--- src/rtl/mux_dff_pipe.sv ---
// rtl/mux_dff_pipe.sv - channel select into an elastic valid/ready register pipeline
//
// Purpose: picks one of NUM_IN WIDTH-bit channels and registers it through
// STAGES elastic stages. The last stage drives q/qbar. This is the registered
// input-select stage placed ahead of datapath blocks that can stall.
//
// Ports:
//   clk        in   1             rising-edge clock
//   rst        in   1             asynchronous active-high reset
//   clr        in   1             synchronous flush of valids, data and sel_err
//   d_in       in   NUM_IN*WIDTH  packed channels, channel i at [i*WIDTH +: WIDTH]
//   sel        in   SEL_W         channel select, sampled with the input beat
//   in_valid   in   1             upstream beat present
//   in_ready   out  1             a beat can be accepted this cycle
//   q          out  WIDTH         last-stage data
//   qbar       out  WIDTH         bitwise inverse of q
//   out_valid  out  1             last stage holds a valid beat
//   out_ready  in   1             downstream accepts the beat
//   sel_err    out  1             sticky: an accepted beat had sel >= NUM_IN
module mux_dff_pipe #(
  parameter int              WIDTH   = 8,
  parameter int              NUM_IN  = 4,
  parameter int              SEL_W   = 2,
  parameter int              STAGES  = 2,
  parameter logic [WIDTH-1:0] RST_VAL = '0
) (
  input  logic                    clk,
  input  logic                    rst,
  input  logic                    clr,
  input  logic [NUM_IN*WIDTH-1:0] d_in,
  input  logic [SEL_W-1:0]        sel,
  input  logic                    in_valid,
  output logic                    in_ready,
  output logic [WIDTH-1:0]        q,
  output logic [WIDTH-1:0]        qbar,
  output logic                    out_valid,
  input  logic                    out_ready,
  output logic                    sel_err
);

  logic [WIDTH-1:0]  r_data [STAGES];
  logic [STAGES-1:0] r_valid;
  logic              r_sel_err;

  logic [WIDTH-1:0]  w_mux;
  logic              w_sel_ok;
  logic [STAGES-1:0] w_ready;
  logic              w_accept;

  // Out-of-range selects produce zero data; w_sel_ok feeds the sticky flag.
  always_comb begin
    w_mux    = '0;
    w_sel_ok = 1'b0;
    for (int i = 0; i < NUM_IN; i++) begin
      if (sel == SEL_W'(i)) begin
        w_mux    = d_in[i*WIDTH +: WIDTH];
        w_sel_ok = 1'b1;
      end
    end
  end

  // Pass-through ready chain, walked from the output back to stage 0 so a
  // full pipe with out_ready high still accepts a beat without a bubble.
  always_comb begin
    logic w_rdy;
    w_rdy   = out_ready;
    w_ready = '0;
    for (int k = STAGES - 1; k >= 0; k--) begin
      w_rdy      = !r_valid[k] || w_rdy;
      w_ready[k] = w_rdy;
    end
  end

  assign in_ready = w_ready[0] && !clr && !rst;
  assign w_accept = in_valid && in_ready;

  always_ff @(posedge clk or posedge rst) begin
    if (rst) begin
      r_valid   <= '0;
      r_sel_err <= 1'b0;
      for (int k = 0; k < STAGES; k++) r_data[k] <= RST_VAL;
    end else if (clr) begin
      r_valid   <= '0;
      r_sel_err <= 1'b0;
      for (int k = 0; k < STAGES; k++) r_data[k] <= RST_VAL;
    end else begin
      if (w_ready[0]) begin
        r_valid[0] <= w_accept;
        if (w_accept) r_data[0] <= w_mux;
      end
      // Bubbles move valid=0 forward but leave the data register untouched.
      for (int k = 1; k < STAGES; k++) begin
        if (w_ready[k]) begin
          r_valid[k] <= r_valid[k-1];
          if (r_valid[k-1]) r_data[k] <= r_data[k-1];
        end
      end
      if (w_accept && !w_sel_ok) r_sel_err <= 1'b1;
    end
  end

  assign q         = r_data[STAGES-1];
  assign qbar      = ~q;
  assign out_valid = r_valid[STAGES-1];
  assign sel_err   = r_sel_err;

endmodule

--- config.mk ---
export PLATFORM = ihp-sg13g2
export DESIGN_NAME = mux_dff_pipe
export DESIGN_NICKNAME = d
export VERILOG_FILES = /design/src/rtl/mux_dff_pipe.sv
export SDC_FILE = /design/constraint.sdc
export NUM_CORES = 1
export LEC_CHECK = 0
export BUFFER_PORTS_ARGS = -buffer_cell sg13g2_buf_2
export CAP_MARGIN = 20
export CORE_MARGIN = 24
export CORE_UTILIZATION = 43
export DETAILED_ROUTE_END_ITERATION = 7
export PLACE_DENSITY = 0.88
export SLEW_MARGIN = 20
export SYNTH_ARGS = -nofsm -noshare
export SYNTH_HDL_FRONTEND = slang
export SYNTH_SLANG_ARGS = --single-unit
--- constraint.sdc ---
create_clock -name clk -period 0.8 [get_ports clk]
set_input_delay 0.12 -clock clk [delete_from_list [all_inputs] [get_ports clk]]
set_output_delay 0.12 -clock clk [all_outputs]
set_load 0.005 [all_outputs]
--- ihp-sg13g2_excerpts/config.mk ---
# Some lines of ihp-sg13g2/config.mk
# The design's config.mk overrides what is set with ?=.
export DONT_USE_CELLS += \
sg13g2_lgcp_1 \
sg13g2_sighold \
sg13g2_slgcp_1 \
sg13g2_dfrbp_2
export MIN_ROUTING_LAYER    ?= Metal2
export MAX_ROUTING_LAYER    ?= Metal5
--- ihp-sg13g2_excerpts/tech.lef ---
# Some lines of ihp-sg13g2/lef/sg13g2_tech.lef
LAYER Metal2
  TYPE ROUTING ;
  DIRECTION VERTICAL ;
  PITCH 0.48 ;
  WIDTH 0.20 ;
END Metal2
LAYER Metal3
  TYPE ROUTING ;
  DIRECTION HORIZONTAL ;
  PITCH 0.42 ;
  WIDTH 0.20 ;
END Metal3
LAYER Metal4
  TYPE ROUTING ;
  DIRECTION VERTICAL ;
  PITCH 0.48 ;
  WIDTH 0.20 ;
END Metal4
LAYER Metal5
  TYPE ROUTING ;
  DIRECTION HORIZONTAL ;
  PITCH 0.42 ;
  WIDTH 0.20 ;
END Metal5
# Some lines of ihp-sg13g2/lef/sg13g2_stdcell.lef
SITE CoreSite
  CLASS CORE ;
  SIZE 0.48 BY 3.78 ;
END CoreSite
--- ihp-sg13g2_excerpts/setRC.tcl ---
# Some lines of ihp-sg13g2/setRC.tcl
# kohm/um and pF/um, for estimates until the routed wires are extracted.
set_layer_rc -layer Metal2 -resistance 2.53519E-03 -capacitance 1.69121E-04
set_layer_rc -layer Metal3 -resistance 1.54329E-03 -capacitance 1.82832E-04
set_layer_rc -layer Metal4 -resistance 6.31424E-04 -capacitance 1.66454E-04
set_layer_rc -layer Metal5 -resistance 6.84051E-04 -capacitance 8.57431E-05
set_wire_rc -signal -resistance 2.07259E-03 -capacitance 1.73072E-04
set_wire_rc -clock -resistance 2.48603E-03 -capacitance 1.44812E-04
--- ihp-sg13g2_excerpts/cells.lib ---
/* Parts of the Liberty data used for synthesis and timing (excerpt, values as in the source).
   Cells: for some kinds of gate, the type with the most total area after synthesis of the first
   run. Some cells of the worst setup path after layout of the first run are included. Delay tables
   are given for some arcs of that path. Further tables are examples, with their first few index
   points only. Other cells, attributes and tables are omitted. */
/* ihp-sg13g2/lib/sg13g2_stdcell_typ_1p20V_25C.lib */
library (sg13g2_stdcell_typ_1p20V_25C) {
  delay_model : table_lookup;
  capacitive_load_unit (1,pf);
  leakage_power_unit : "1pW";
  time_unit : "1ns";
  voltage_unit : "1V";
  nom_temperature : 25;
  nom_voltage : 1.2;
  operating_conditions (sg13g2_stdcell_typ_1p20V_25C) {
    process : 1;
    temperature : 25;
    voltage : 1.2;
  }
  lu_table_template (TIMING_DELAY_7x7ds1) {
    variable_1 : input_net_transition;
    variable_2 : total_output_net_capacitance;
  }
  power_lut_template (passive_POWER_7x1ds1) {
    variable_1 : input_transition_time;
  }
  cell (sg13g2_a21oi_1) {
    area : 9.072;
    cell_leakage_power : 114.477;
    pin (Y) {
      direction : "output";
      function : "!((A1*A2)+B1)";
      max_capacitance : 0.3;
    }
    pin (A1) {
      direction : "input";
      capacitance : 0.00301392;
    }
    pin (A2) {
      direction : "input";
      capacitance : 0.00304949;
    }
    pin (B1) {
      direction : "input";
      capacitance : 0.00287829;
    }
  }
  cell (sg13g2_buf_2) {
    area : 9.072;
    pin (X) {
      direction : "output";
      function : "A";
      max_capacitance : 0.6;
      timing () {
        related_pin : "A";
        timing_sense : positive_unate;
        timing_type : combinational;
        cell_fall (TIMING_DELAY_7x7ds1) {
          index_1 ("0.0186, 0.0966, 0.174, 0.3294, 0.6408, 1.263, 2.5074");
          index_2 ("0.001, 0.0468, 0.078, 0.1296, 0.216, 0.36, 0.6");
          values ( \
            "0.0610477, 0.122568, 0.157706, 0.215185, 0.311077, 0.470558, 0.736255", \
            "0.0973287, 0.160149, 0.195372, 0.252816, 0.348678, 0.508213, 0.773823", \
            "0.121182, 0.185907, 0.221283, 0.278717, 0.374545, 0.533945, 0.799671", \
            "0.154834, 0.224317, 0.259635, 0.317004, 0.4127, 0.572011, 0.837483", \
            "0.200369, 0.278554, 0.314848, 0.371552, 0.466412, 0.625818, 0.890958", \
            "0.25536, 0.348347, 0.386094, 0.442896, 0.537948, 0.696205, 0.961124", \
            "0.323575, 0.436744, 0.478766, 0.539276, 0.635419, 0.794093, 1.05872" \
          );
        }
      }
    }
    pin (A) {
      direction : "input";
      capacitance : 0.00261926;
    }
  }
  cell (sg13g2_dfrbpq_1) {
    area : 48.9888;
    cell_leakage_power : 510.516;
    pin (Q) {
      direction : "output";
      function : "IQ";
      max_capacitance : 0.3;
    }
    pin (CLK) {
      direction : "input";
      capacitance : 0.00276968;
      internal_power () {
        rise_power (passive_POWER_7x1ds1) {
          index_1 ("0.0186, 0.0966");
          values ( \
            "0.0110468, 0.0106605" \
          );
        }
      }
    }
    pin (D) {
      direction : "input";
      capacitance : 0.00141962;
    }
    pin (RESET_B) {
      direction : "input";
      capacitance : 0.00508666;
    }
    ff (IQ,IQN) {
      clear : "RESET_B'";
      clocked_on : "CLK";
      next_state : "D";
    }
  }
  cell (sg13g2_dfrbpq_2) {
    area : 50.8032;
    pin (Q) {
      direction : "output";
      function : "IQ";
      max_capacitance : 0.6;
      timing () {
        related_pin : "CLK";
        timing_sense : non_unate;
        timing_type : rising_edge;
        cell_rise (TIMING_DELAY_7x7ds1) {
          index_1 ("0.0186, 0.0966, 0.174, 0.3294, 0.6408, 1.263, 2.5074");
          index_2 ("0.001, 0.0468, 0.078, 0.1296, 0.216, 0.36, 0.6");
          values ( \
            "0.167479, 0.239245, 0.282804, 0.354412, 0.474129, 0.673521, 1.006", \
            "0.205028, 0.276785, 0.320311, 0.392013, 0.511729, 0.711206, 1.04357", \
            "0.230715, 0.302456, 0.345941, 0.417511, 0.537241, 0.736556, 1.0695", \
            "0.269105, 0.340814, 0.384362, 0.455974, 0.575667, 0.774967, 1.10725", \
            "0.3243, 0.396061, 0.439583, 0.511148, 0.630938, 0.830225, 1.16242", \
            "0.400433, 0.47233, 0.515871, 0.587529, 0.707205, 0.906748, 1.23883", \
            "0.502744, 0.575123, 0.618683, 0.690349, 0.810033, 1.00941, 1.34157" \
          );
        }
      }
    }
    pin (CLK) {
      direction : "input";
      capacitance : 0.00277906;
    }
    pin (D) {
      direction : "input";
      capacitance : 0.00142328;
    }
    pin (RESET_B) {
      direction : "input";
      capacitance : 0.00513072;
    }
    ff (IQ,IQN) {
      clear : "RESET_B'";
      clocked_on : "CLK";
      next_state : "D";
    }
  }
  cell (sg13g2_mux4_1) {
    area : 38.1024;
    cell_leakage_power : 464.975;
    pin (X) {
      direction : "output";
      function : "(A0*(!S0*!S1))+(A1*(S0*!S1))+(A2*(!S0*S1))+(A3*(S0*S1))";
      max_capacitance : 0.3;
    }
    pin (A0) {
      direction : "input";
      capacitance : 0.0027824;
    }
    pin (A1) {
      direction : "input";
      capacitance : 0.00275974;
    }
    pin (A2) {
      direction : "input";
      capacitance : 0.00278105;
    }
    pin (A3) {
      direction : "input";
      capacitance : 0.00284281;
    }
    pin (S0) {
      direction : "input";
      capacitance : 0.00824878;
    }
    pin (S1) {
      direction : "input";
      capacitance : 0.00501805;
    }
  }
  cell (sg13g2_nand3b_1) {
    area : 12.7008;
    pin (Y) {
      direction : "output";
      function : "!(!A_N*B*C)";
      max_capacitance : 0.3;
      timing () {
        related_pin : "C";
        timing_sense : negative_unate;
        timing_type : combinational;
        cell_fall (TIMING_DELAY_7x7ds1) {
          index_1 ("0.0186, 0.0966, 0.174, 0.3294, 0.6408, 1.263, 2.5074");
          index_2 ("0.001, 0.0234, 0.039, 0.0648, 0.108, 0.18, 0.3");
          values ( \
            "0.0602347, 0.196311, 0.289526, 0.443685, 0.701302, 1.13078, 1.84671", \
            "0.0852217, 0.226951, 0.320666, 0.475036, 0.733121, 1.16292, 1.87931", \
            "0.10193, 0.253028, 0.347963, 0.502714, 0.761096, 1.19073, 1.90678", \
            "0.125252, 0.297875, 0.3982, 0.556315, 0.81563, 1.24579, 1.96327", \
            "0.156048, 0.372453, 0.48493, 0.655241, 0.923731, 1.35708, 2.07363", \
            "0.194118, 0.488339, 0.623842, 0.820704, 1.115, 1.57035, 2.29791", \
            "0.252543, 0.653643, 0.835225, 1.07949, 1.42691, 1.93549, 2.71271" \
          );
        }
      }
    }
    pin (A_N) {
      direction : "input";
      capacitance : 0.00222256;
    }
    pin (B) {
      direction : "input";
      capacitance : 0.00297309;
    }
    pin (C) {
      direction : "input";
      capacitance : 0.00298984;
    }
  }
}
== After elaboration in Yosys (flattened, before gate mapping) ==
Index checks and enable logic that the tools add are counted.

* Input bits: 39
* Bits in registers: 19
* Logic and storage cells: 46

* Bitwise operators: 1
* Eq/ne operators: 3
* Reductions and logical operators: 19
* Muxes and demuxes: 18

{| class="wikitable"
|+ Operators by type and width
! operator !! count
|-
| 8-bit two-way mux || 8
|-
| 16-bit two-way mux || 1
|-
| 2-bit nonzero test || 5
|-
| 1-bit two-way mux || 8
|-
| 8-bit inverter || 1
|-
| 1-bit logical NOT || 5
|-
| 2-bit == test (second input constant) || 2
|-
| 1-bit logical AND || 4
|-
| 2-bit AND reduction || 2
|-
| 2-bit by 1-bit == test with 1-bit output (second input constant) || 1
|-
| 2-bit logical NOT || 1
|-
| 1-bit logical OR || 2
|-
| 2-bit two-way mux || 1
|}

== Depth between registers and ports, before layout ==
Gate-level depths: netlist of the first run.

* Depth in word-level cells: 9
* Mapped depth: 5
* Mapped depth without buffers: 3

== Worst setup path after synthesis of the first run ==
No wires, ideal clock.

* Path kind: register to register
* Start: register r_valid[0]
* End: register r_data[10] (netlist name)
* Required time: 0.678 ns
* Buffers on the path: 2
* Arrival: 0.720 ns
* Path slack: -0.041 ns
* Cell stages (with the launch flop): 6
* Cell sequence: dfrbpq_1 -> buf_16 -> nand3b_1 -> nand3_1 -> buf_8 -> mux2_1

* Longest elaborated chain between the ends: 7
* Elaborated cells between the ends (all ways): 8
* Classes of those cells: reduce/logical (8)

{| class="wikitable"
|+ RTL lines
! element !! line !! source
|-
| from (decl) || 42 || <nowiki>logic [STAGES-1:0] r_valid;</nowiki>
|-
| from (signal assigned) || 88 || <nowiki>r_valid[0] <= w_accept;</nowiki>
|-
| from (signal, indexed assignment) || 94 || <nowiki>r_valid[k] <= r_valid[k-1];</nowiki>
|-
| 1-bit logical NOT * || 69 || <nowiki>w_rdy = !r_valid[k] || w_rdy;</nowiki>
|-
| 1-bit logical OR * || 69 ||
|-
| 1-bit logical AND (2 in a row) || 74 || <nowiki>assign in_ready = w_ready[0] && !clr && !rst;</nowiki>
|-
| 1-bit logical AND || 75 || <nowiki>assign w_accept = in_valid && in_ready;</nowiki>
|-
| 2-bit nonzero test (no line) || - ||
|-
| 2-bit AND reduction (no line) * || - ||
|-
| to (signal, indexed assignment) || 95 || <nowiki>if (r_valid[k-1]) r_data[k] <= r_data[k-1];</nowiki>
|-
| to (decl) || 41 || <nowiki>logic [WIDTH-1:0] r_data [STAGES];</nowiki>
|}

Every way passes the cells marked *; elsewhere a longest branch is shown, timed or not.
A chain may end at the register's enable or synchronous reset.

== Worst setup path after layout of the first run ==
* Start: register r_valid[0]
* End: output in_ready

* Longest elaborated chain between the ends: 4

{| class="wikitable"
|+ RTL lines
! element !! line !! source
|-
| 1-bit logical NOT || 69 ||
|-
| 1-bit logical OR || 69 ||
|-
| 1-bit logical AND (2 in a row) || 74 ||
|-
| to (decl) || 33 || <nowiki>output logic in_ready,</nowiki>
|}

No other way between the ends.

== Cells and area after synthesis of the first run, for the excerpt's cell types ==
{| class="wikitable"
|+ Cells by type
! library cell !! count !! total area (um^2)
|-
| dfrbpq_1 || 19 || 930.8
|-
| mux4_1 || 8 || 304.8
|-
| a21oi_1 || 9 || 81.6
|-
| nand3b_1 || 1 || 12.7
|-
| buf_2 || 1 || 9.1
|-
| other types (12) || 62 || 631.4
|-
| all cells || 100 || 1970.4
|}

== Cell delays on the worst setup path of the routed design of the first run ==
Loads are pin plus wire capacitance. Wire resistance can move a delay away from a plain table lookup.

* Path kind: register to output
* Launch clock arrival: 0.1905 ns

{| class="wikitable"
|+ Arcs
! library cell !! timing arc !! transitions !! input wire delay (ns) !! slew at the input (ns) !! output load (pF) !! arc delay (ns)
|-
| dfrbpq_2 || CLK -> Q || rise -> rise || 0.0000 || 0.0524 || 0.0107 || 0.1989
|-
| nand3b_1 || C -> Y || rise -> fall || 0.0001 || 0.0359 || 0.0086 || 0.1120
|-
| buf_1 || A -> X || fall -> fall || 0.0001 || 0.0951 || 0.0067 || 0.0992
|-
| and2_1 || A -> X || fall -> fall || 0.0001 || 0.0319 || 0.0035 || 0.0684
|-
| buf_2 || A -> X || fall -> fall || 0.0000 || 0.0226 || 0.0118 || 0.0774
|}

* Arrival: 0.7468 ns
* Required time: 0.6800 ns
* Path slack: -0.0668 ns

==> PnR_summary.wiki, run 1 <==
{| class="wikitable"
! Metric !! Value
|-
| Synthesized instance count || 100
|-
| Total nets after synthesis || 139
|-
| Detailed-routing wirelength on Metal2 || 2069 µm
|-
| Die footprint || 13390 µm²
|-
| Sink count of the clock tree || 19
|-
| Register area || 932.6 µm²
|-
| Final hold violation count || 0
|-
| Via count || 910
|-
| Metal2 usage in global routing || 0.1021
|-
| Routed wire per std cell || 27.34 µm
|-
| Critical path required time || 0.68 ns
|-
| Total design power || 0.001930 W
|-
| Result of the run || complete, but fails checks
|-
| Remaining global-route overflow || 0
|-
| Capturing element type of the critical path || output pin
|-
| Combinational family with the most area after synthesis || multiplexers
|-
| CTS max path bufs || 2
|-
| Final standard cell count with taps included and fillers excluded || 170
|-
| Clk Latency, worst-skew pair || 0.20 ns
|-
| Start-to-end type of the worst setup path || register to output pin
|-
| Multi-input logic area || 838.3 µm²
|-
| Total track usage || 0.04909
|-
| Peak ir drop on the vdd network || 6.661 mV
|-
| Number of antenna violations at the first check in global routing || 0
|-
| First-iteration detailed-routing DRC count || 28
|-
| Synth warn || 1
|-
| Worst-case reg-to-reg path depth || 6
|-
| I/O pin cnt || 58
|-
| Period utilisation layout || 1.084
|-
| Avg Cell Area, Syn || 19.70 µm²
|-
| Metal3 track demand over resource || 0.09449
|-
| Port bufs || 57
|-
| Starting utilization of the core area || 0.4531
|-
| Power Density || 742.2 nW/µm²
|-
| Layout area overhead || 31.95%
|-
| Slew Viols, Final || 0
|-
| Failing checks || negative setup slack
|-
| Most instantiated flip-flop cell in the synthesis netlist || sg13g2_dfrbpq_1
|-
| Largest net degree at the start of global routing || 9
|-
| Startpoint type of the worst setup path || register
|-
| 1st-pass router iterations || 4
|-
| Clock Tree Root || sg13g2_buf_2
|-
| Synth area leaders || sg13g2_dfrbpq_1 47%, sg13g2_mux4_1 15%, sg13g2_mux2_1 7.4%, sg13g2_a21oi_1 4.1%, sg13g2_nand3_1 4.1%
|-
| Post-synthesis mux area share || 0.2284
|-
| XOR/XNOR Fraction of Synth Area || 0
|-
| Synth cell count leaders || 19 x sg13g2_dfrbpq_1, 11 x sg13g2_buf_1, 10 x sg13g2_inv_1
|-
| Site row count || 17
|-
| Cell Count Post-Placement || 155
|-
| Remaining routing DRC violations || 0
|-
| Number of setup violations in the final report || 16
|-
| Die extent in y || 115.7 µm
|-
| Path class of the lowest-slack min-delay path || primary input to register
|-
| Metal3 routed wirelength || 2546 µm
|-
| Post-route worst setup slack || -0.06684 ns
|-
| GR Layer Usage Metal4 || 0
|-
| N_diodes || 0
|-
| Wire length on Metal4 || 32 µm
|-
| Clock transition time at the flip-flop clock pins of the worst setup and hold paths || 0.06 ns
|-
| Summed instance area of the synthesized netlist || 1970 µm²
|-
| Worst endpoint data arrival time || 0.75 ns
|-
| Unique cell type count in the Yosys netlist || 17
|-
| Min Clock Period, post-route || 0.8668 ns
|-
| Unrepaired setup endpoints after global routing || true
|-
| Vias per cell || 5.353
|-
| Simple-gate area share of the yosys netlist || 0.1087
|-
| Critical Path Slowest Stage Cell || sg13g2_dfrbpq_2
|-
| CTS buffer count || 5
|-
| Slew at the pin closest to its max-slew limit || 0.2029 ns
|-
| Residual antenna-violating net count after detailed routing || 0
|-
| Fmax || 1154 MHz
|-
| Worst clock skew on the final layout || 0.006082 ns
|-
| Library cell with the largest summed area after synthesis || sg13g2_dfrbpq_1
|-
| Cell chain of the critical path || nand3b_1, buf_1, and2_1, buf_2
|-
| Chip width || 115.7 µm
|-
| Via count of the first global-routing pass || 1067
|-
| GRT busiest layer || Metal2
|-
| Final wirelength || 4648 µm
|-
| Fillers || 234
|-
| TritonCTS clock tree || done
|-
| Cts-stage hold buffer count || 0
|-
| H-tree levels || 2
|-
| Number of max-fanout violations in the final report || 0
|-
| Area of the core || 4349 µm²
|-
| Dpl hpwl || 3852 µm
|-
| Share of the synthesized area in compound gates (AO/OA/AOI/OAI) || 0.08287
|-
| Leakage power || 125.5 nW
|-
| Reported max-cap violation count || 0
|-
| WHS Path Cells || 3
|-
| Maximum single-stage delay on the critical path || 0.20 ns
|-
| Largest fanout on the critical path || 3
|-
| Layout net count || 208
|-
| Routability cong. || 0.6134
|-
| Sequential-to-total area share from yosys stat || 0.4724
|-
| Fraction of post-synthesis cell area in the top cell type by area || 0.4724
|-
| Worst slew margin || 0.9191
|-
| First-pass GRT wire length || 7171 µm
|-
| Ratio of cells with drive above 1 in the final layout || 0.4235
|-
| Library cell with the highest instance count after synthesis || sg13g2_dfrbpq_1
|-
| N_taps || 0
|-
| #FFs+latches synth || 19
|}
## placed cells by master, fill, tap and decap left out, types with 3 or more instances in the layout
| cell type | n |
|---|---|
| sg13g2_dfrbpq_1 | 18 |
| sg13g2_nor2b_1 | 9 |
| sg13g2_nand3_1 | 9 |
| sg13g2_buf_8 | 3 |
| sg13g2_buf_1 | 15 |
| sg13g2_o21ai_1 | 9 |
| sg13g2_a21oi_1 | 8 |
| sg13g2_inv_1 | 11 |
| sg13g2_buf_2 | 65 |
| sg13g2_mux4_1 | 8 |
| sg13g2_mux2_1 | 8 |
## cells by family after synthesis
kind of cell | Yosys count
AOI/OAI and AO/OA | 18
and+or+nand+nor | 23
DFF | 19
buffers and inverters | 24
muxes | 16
## per-layer routing
metal / vias up / part of all wire
Metal5: - / 0
Metal4: 0 / 0.0069
Metal3: 10 / 0.55
Metal2: 397 / 0.45
Metal1: 503 / -
## worst paths after layout
path / slack [ns] / from / end
max in group asynchronous: 0.32 / rst / r_data[8]
min in group asynchronous: 0.20 / rst / q[7]
setup reg to reg: -0.05 / r_valid[1] / q[6]
hold / removal: 0.18 / clr / q[7]
hold reg to reg: 0.29 / sel_err / sel_err
setup / recovery: -0.07 / r_valid[0] / in_ready
## metrics by stage
stage | setup slack (ns) | util | hold WS (ns) | cell area, µm² | setup TNS, ns
CTS | -0.08190 | 0.5899 | 0.1630 | 2566 | -0.3884
global placement | 0.007193 | 0.5645 | 0.2684 | 2455 | 0
detailed placement | -0.02358 | 0.5645 | 0.2721 | 2455 | -0.1420
finish | -0.06684 | 0.5978 | 0.1824 | 2600 | -0.6106
floorplan | -0.007041 | - | 0.2649 | 1972 | -0.05633
global route | -0.1460 | 0.5978 | 0.1710 | 2600 | -1.589
## worst max-delay path: cells and delay by family (launching register included)
| kind | cells | cell delay (ns) |
|---|---|---|
| DFF | 1 | 0.20 |
| buffers and inverters | 2 | 0.18 |
| and+or+nand+nor | 2 | 0.18 |
## cell type report
| cell class | instances | area share |
|---|---|---|
| Inverter | 10 | 0.02094 |
| Clock buffer | 7 | 0.02303 |
| Clock inverter | 1 | 0.002094 |
| Timing Repair Buffer | 76 | 0.2729 |
| Sequential cell | 19 | 0.3587 |
| Multi-Input combinational cell | 57 | 0.3224 |
## sequential cells by signal, indices dropped and copies added, names as in the netlist
| signal | flops |
|---|---|
| q | 8 |
| r_data | 8 |
| r_valid | 2 |
| sel_err | 1 |
## repair_timing
| action | CTS | global route |
|---|---|---|
| endpoints found under the setup margin | 12 | 17 |
| resized for setup | 0 | 3 |
| pin swaps | 2 | 9 |
| setup buffers | 4 | 3 |
## where the power goes
part	internal [W]	total [W]	switching (W)
registers	0.00132	0.00133	0.0000111
clock network	0.000156	0.000360	0.000204
logic	0.000151	0.000238	0.0000873
total	0.00163	0.00193	0.000303
Note: power is estimated with default switching activity, not from simulation.
==> run 2, diff against run 1 <==
MAX_ROUTING_LAYER = Metal4   (was default)
==> PnR_summary.wiki, run 2 (synthesis gave the netlist of run 1 again) <==
{| class="wikitable"
! Metric !! Value
|-
| Result of the run || complete, but fails checks
|-
| Failing checks || negative setup slack
|-
| Layout net count || 208
|-
| Final standard cell count with taps included and fillers excluded || 170
|-
| Fillers || 234
|-
| Layout area overhead || 31.95%
|-
| Sink count of the clock tree || 19
|-
| Slew Viols, Final || 0
|-
| Worst-case hold slack || 0.1819 ns
|-
| First-iteration detailed-routing DRC count || 27
|-
| Final wirelength || 4664 µm
|-
| Start-to-end type of the worst setup path || register to output pin
|-
| Clock transition time at the flip-flop clock pins of the worst setup and hold paths || 0.06 ns
|-
| Critical path required time || 0.68 ns
|-
| Routability cong. || 0.7705
|-
| Commonest non-fill, non-tap cells in the layout || 65 x sg13g2_buf_2, 18 x sg13g2_dfrbpq_1, 15 x sg13g2_buf_1
|-
| Ratio of cells with drive above 1 in the final layout || 0.4235
|-
| Routed wire per std cell || 27.44 µm
|-
| Via count || 925
|-
| Die extent in y || 115.7 µm
|-
| H-tree levels || 2
|-
| 1st-pass router iterations || 4
|-
| N_taps || 0
|-
| Worst clock skew on the final layout || 0.005871 ns
|-
| Reported max-cap violation count || 0
|-
| CTS buffer count || 5
|-
| Total track usage || 0.06828
|-
| Most common cell after layout, fill and taps aside || sg13g2_buf_2
|-
| Cell Count Post-Placement || 155
|-
| Slew at the pin closest to its max-slew limit || 0.2042 ns
|-
| First-pass GRT wire length || 7214 µm
|-
| Post-route worst setup slack || -0.07015 ns
|-
| Startpoint type of the worst setup path || register
|-
| Remaining routing DRC violations || 0
|-
| Worst endpoint data arrival time || 0.75 ns
|-
| Power Density || 742.7 nW/µm²
|-
| Peak ir drop on the vdd network || 6.669 mV
|-
| Largest net degree at the start of global routing || 9
|-
| Fmax || 1149 MHz
|-
| Area of the core || 4349 µm²
|-
| Chip width || 115.7 µm
|-
| Via count of the first global-routing pass || 1064
|-
| Final hold violation count || 0
|-
| Capturing element type of the critical path || output pin
|-
| Setup slack at placement || -0.02358 ns
|-
| TritonCTS clock tree || done
|-
| Residual antenna-violating net count after detailed routing || 0
|-
| CTS max path bufs || 2
|-
| Remaining global-route overflow || 0
|-
| Vias per cell || 5.441
|-
| Largest fanout on the critical path || 2
|-
| Highest metal layer with signal wires || Metal4
|-
| Final total negative setup slack || -0.6346 ns
|-
| Final core area utilization || 0.5978
|-
| Path class of the lowest-slack min-delay path || primary input to register
|-
| Wire length on Metal4 || 24 µm
|-
| I/O pin cnt || 58
|-
| Clk Latency, worst-skew pair || 0.20 ns
|-
| Worst slew margin || 0.9186
|-
| Number of max-fanout violations in the final report || 0
|-
| N_diodes || 0
|-
| Number of setup violations in the final report || 16
|-
| Port bufs || 57
|-
| Dpl hpwl || 3852 µm
|-
| Site row count || 17
|-
| Clock Tree Root || sg13g2_buf_2
|-
| Number of antenna violations at the first check in global routing || 0
|-
| Starting utilization of the core area || 0.4531
|-
| Period utilisation layout || 1.088
|-
| Unrepaired setup endpoints after global routing || true
|-
| Metal3 routed wirelength || 2577 µm
|-
| Min Clock Period, post-route || 0.8702 ns
|-
| Leakage power || 125.5 nW
|-
| Detailed-routing wirelength on Metal2 || 2062 µm
|-
| Die footprint || 13390 µm²
|}
-- run 2: cell type report --
type,instances,area [µm²],share of cell area
inverter,10,54.43,0.02094
clock buffer,7,59.88,0.02303
sequential,19,932.6,0.3587
multi-input combinational,57,838.3,0.3224
timing repair buffer,76,709.4,0.2729
clock inverter,1,5.443,0.002094
-- run 2: power by group --
group | internal, W | switching [W]
clock network | 0.000156 | 0.000205
logic | 0.000151 | 0.0000874
registers | 0.00132 | 0.0000112
total | 0.00163 | 0.000304
-- run 2: timing repair --
| action | CTS | global route |
|---|---|---|
| hold buffers | 0 | 0 |
| hold endpoints to repair | 0 | 0 |
| resized for setup | 0 | 3 |
| setup buffers | 4 | 3 |
| endpoints found under the setup margin | 12 | 17 |
| pin swaps | 2 | 9 |
-- run 2: path summary, 6_finish.rpt --
| kind | slack [ns] | endpoint | from | cells after the start |
|---|---|---|---|---|
| worst min-delay path | 0.18 | q[7] | clr | 3 |
| max in group asynchronous | 0.32 | r_data[8] | rst | 3 |
| worst max-delay path | -0.07 | in_ready | r_valid[1] | 4 |
| min in group asynchronous | 0.20 | q[7] | rst | 2 |
| worst max register to register | -0.05 | q[6] | r_valid[1] | 6 |
| worst min register to register | 0.29 | sel_err | sel_err | 1 |
-- run 2: worst max-delay path, stage by stage, from the launching register on --
cell and delay (ns):
sg13g2_dfrbpq_1 0.20, sg13g2_nand3b_1 0.11, sg13g2_buf_1 0.10, sg13g2_and2_1 0.07, sg13g2_buf_2 0.08
-- run 2: layer usage --
layer,vias to the layer above,GRT usage
Metal3,10,0.09449
Metal4,0,0
Metal5,-,-
Metal1,503,-
Metal2,412,0.1021
-- run 2: stage by stage --
step	instance area, µm²	power, W
5_1_grt	2600	0.001998
3_5_place_dp	2455	0.001582
2_1_floorplan	1972	0.001492
4_1_cts	2566	0.001939
3_3_place_gp	2455	0.001572
6_report	2600	0.001931
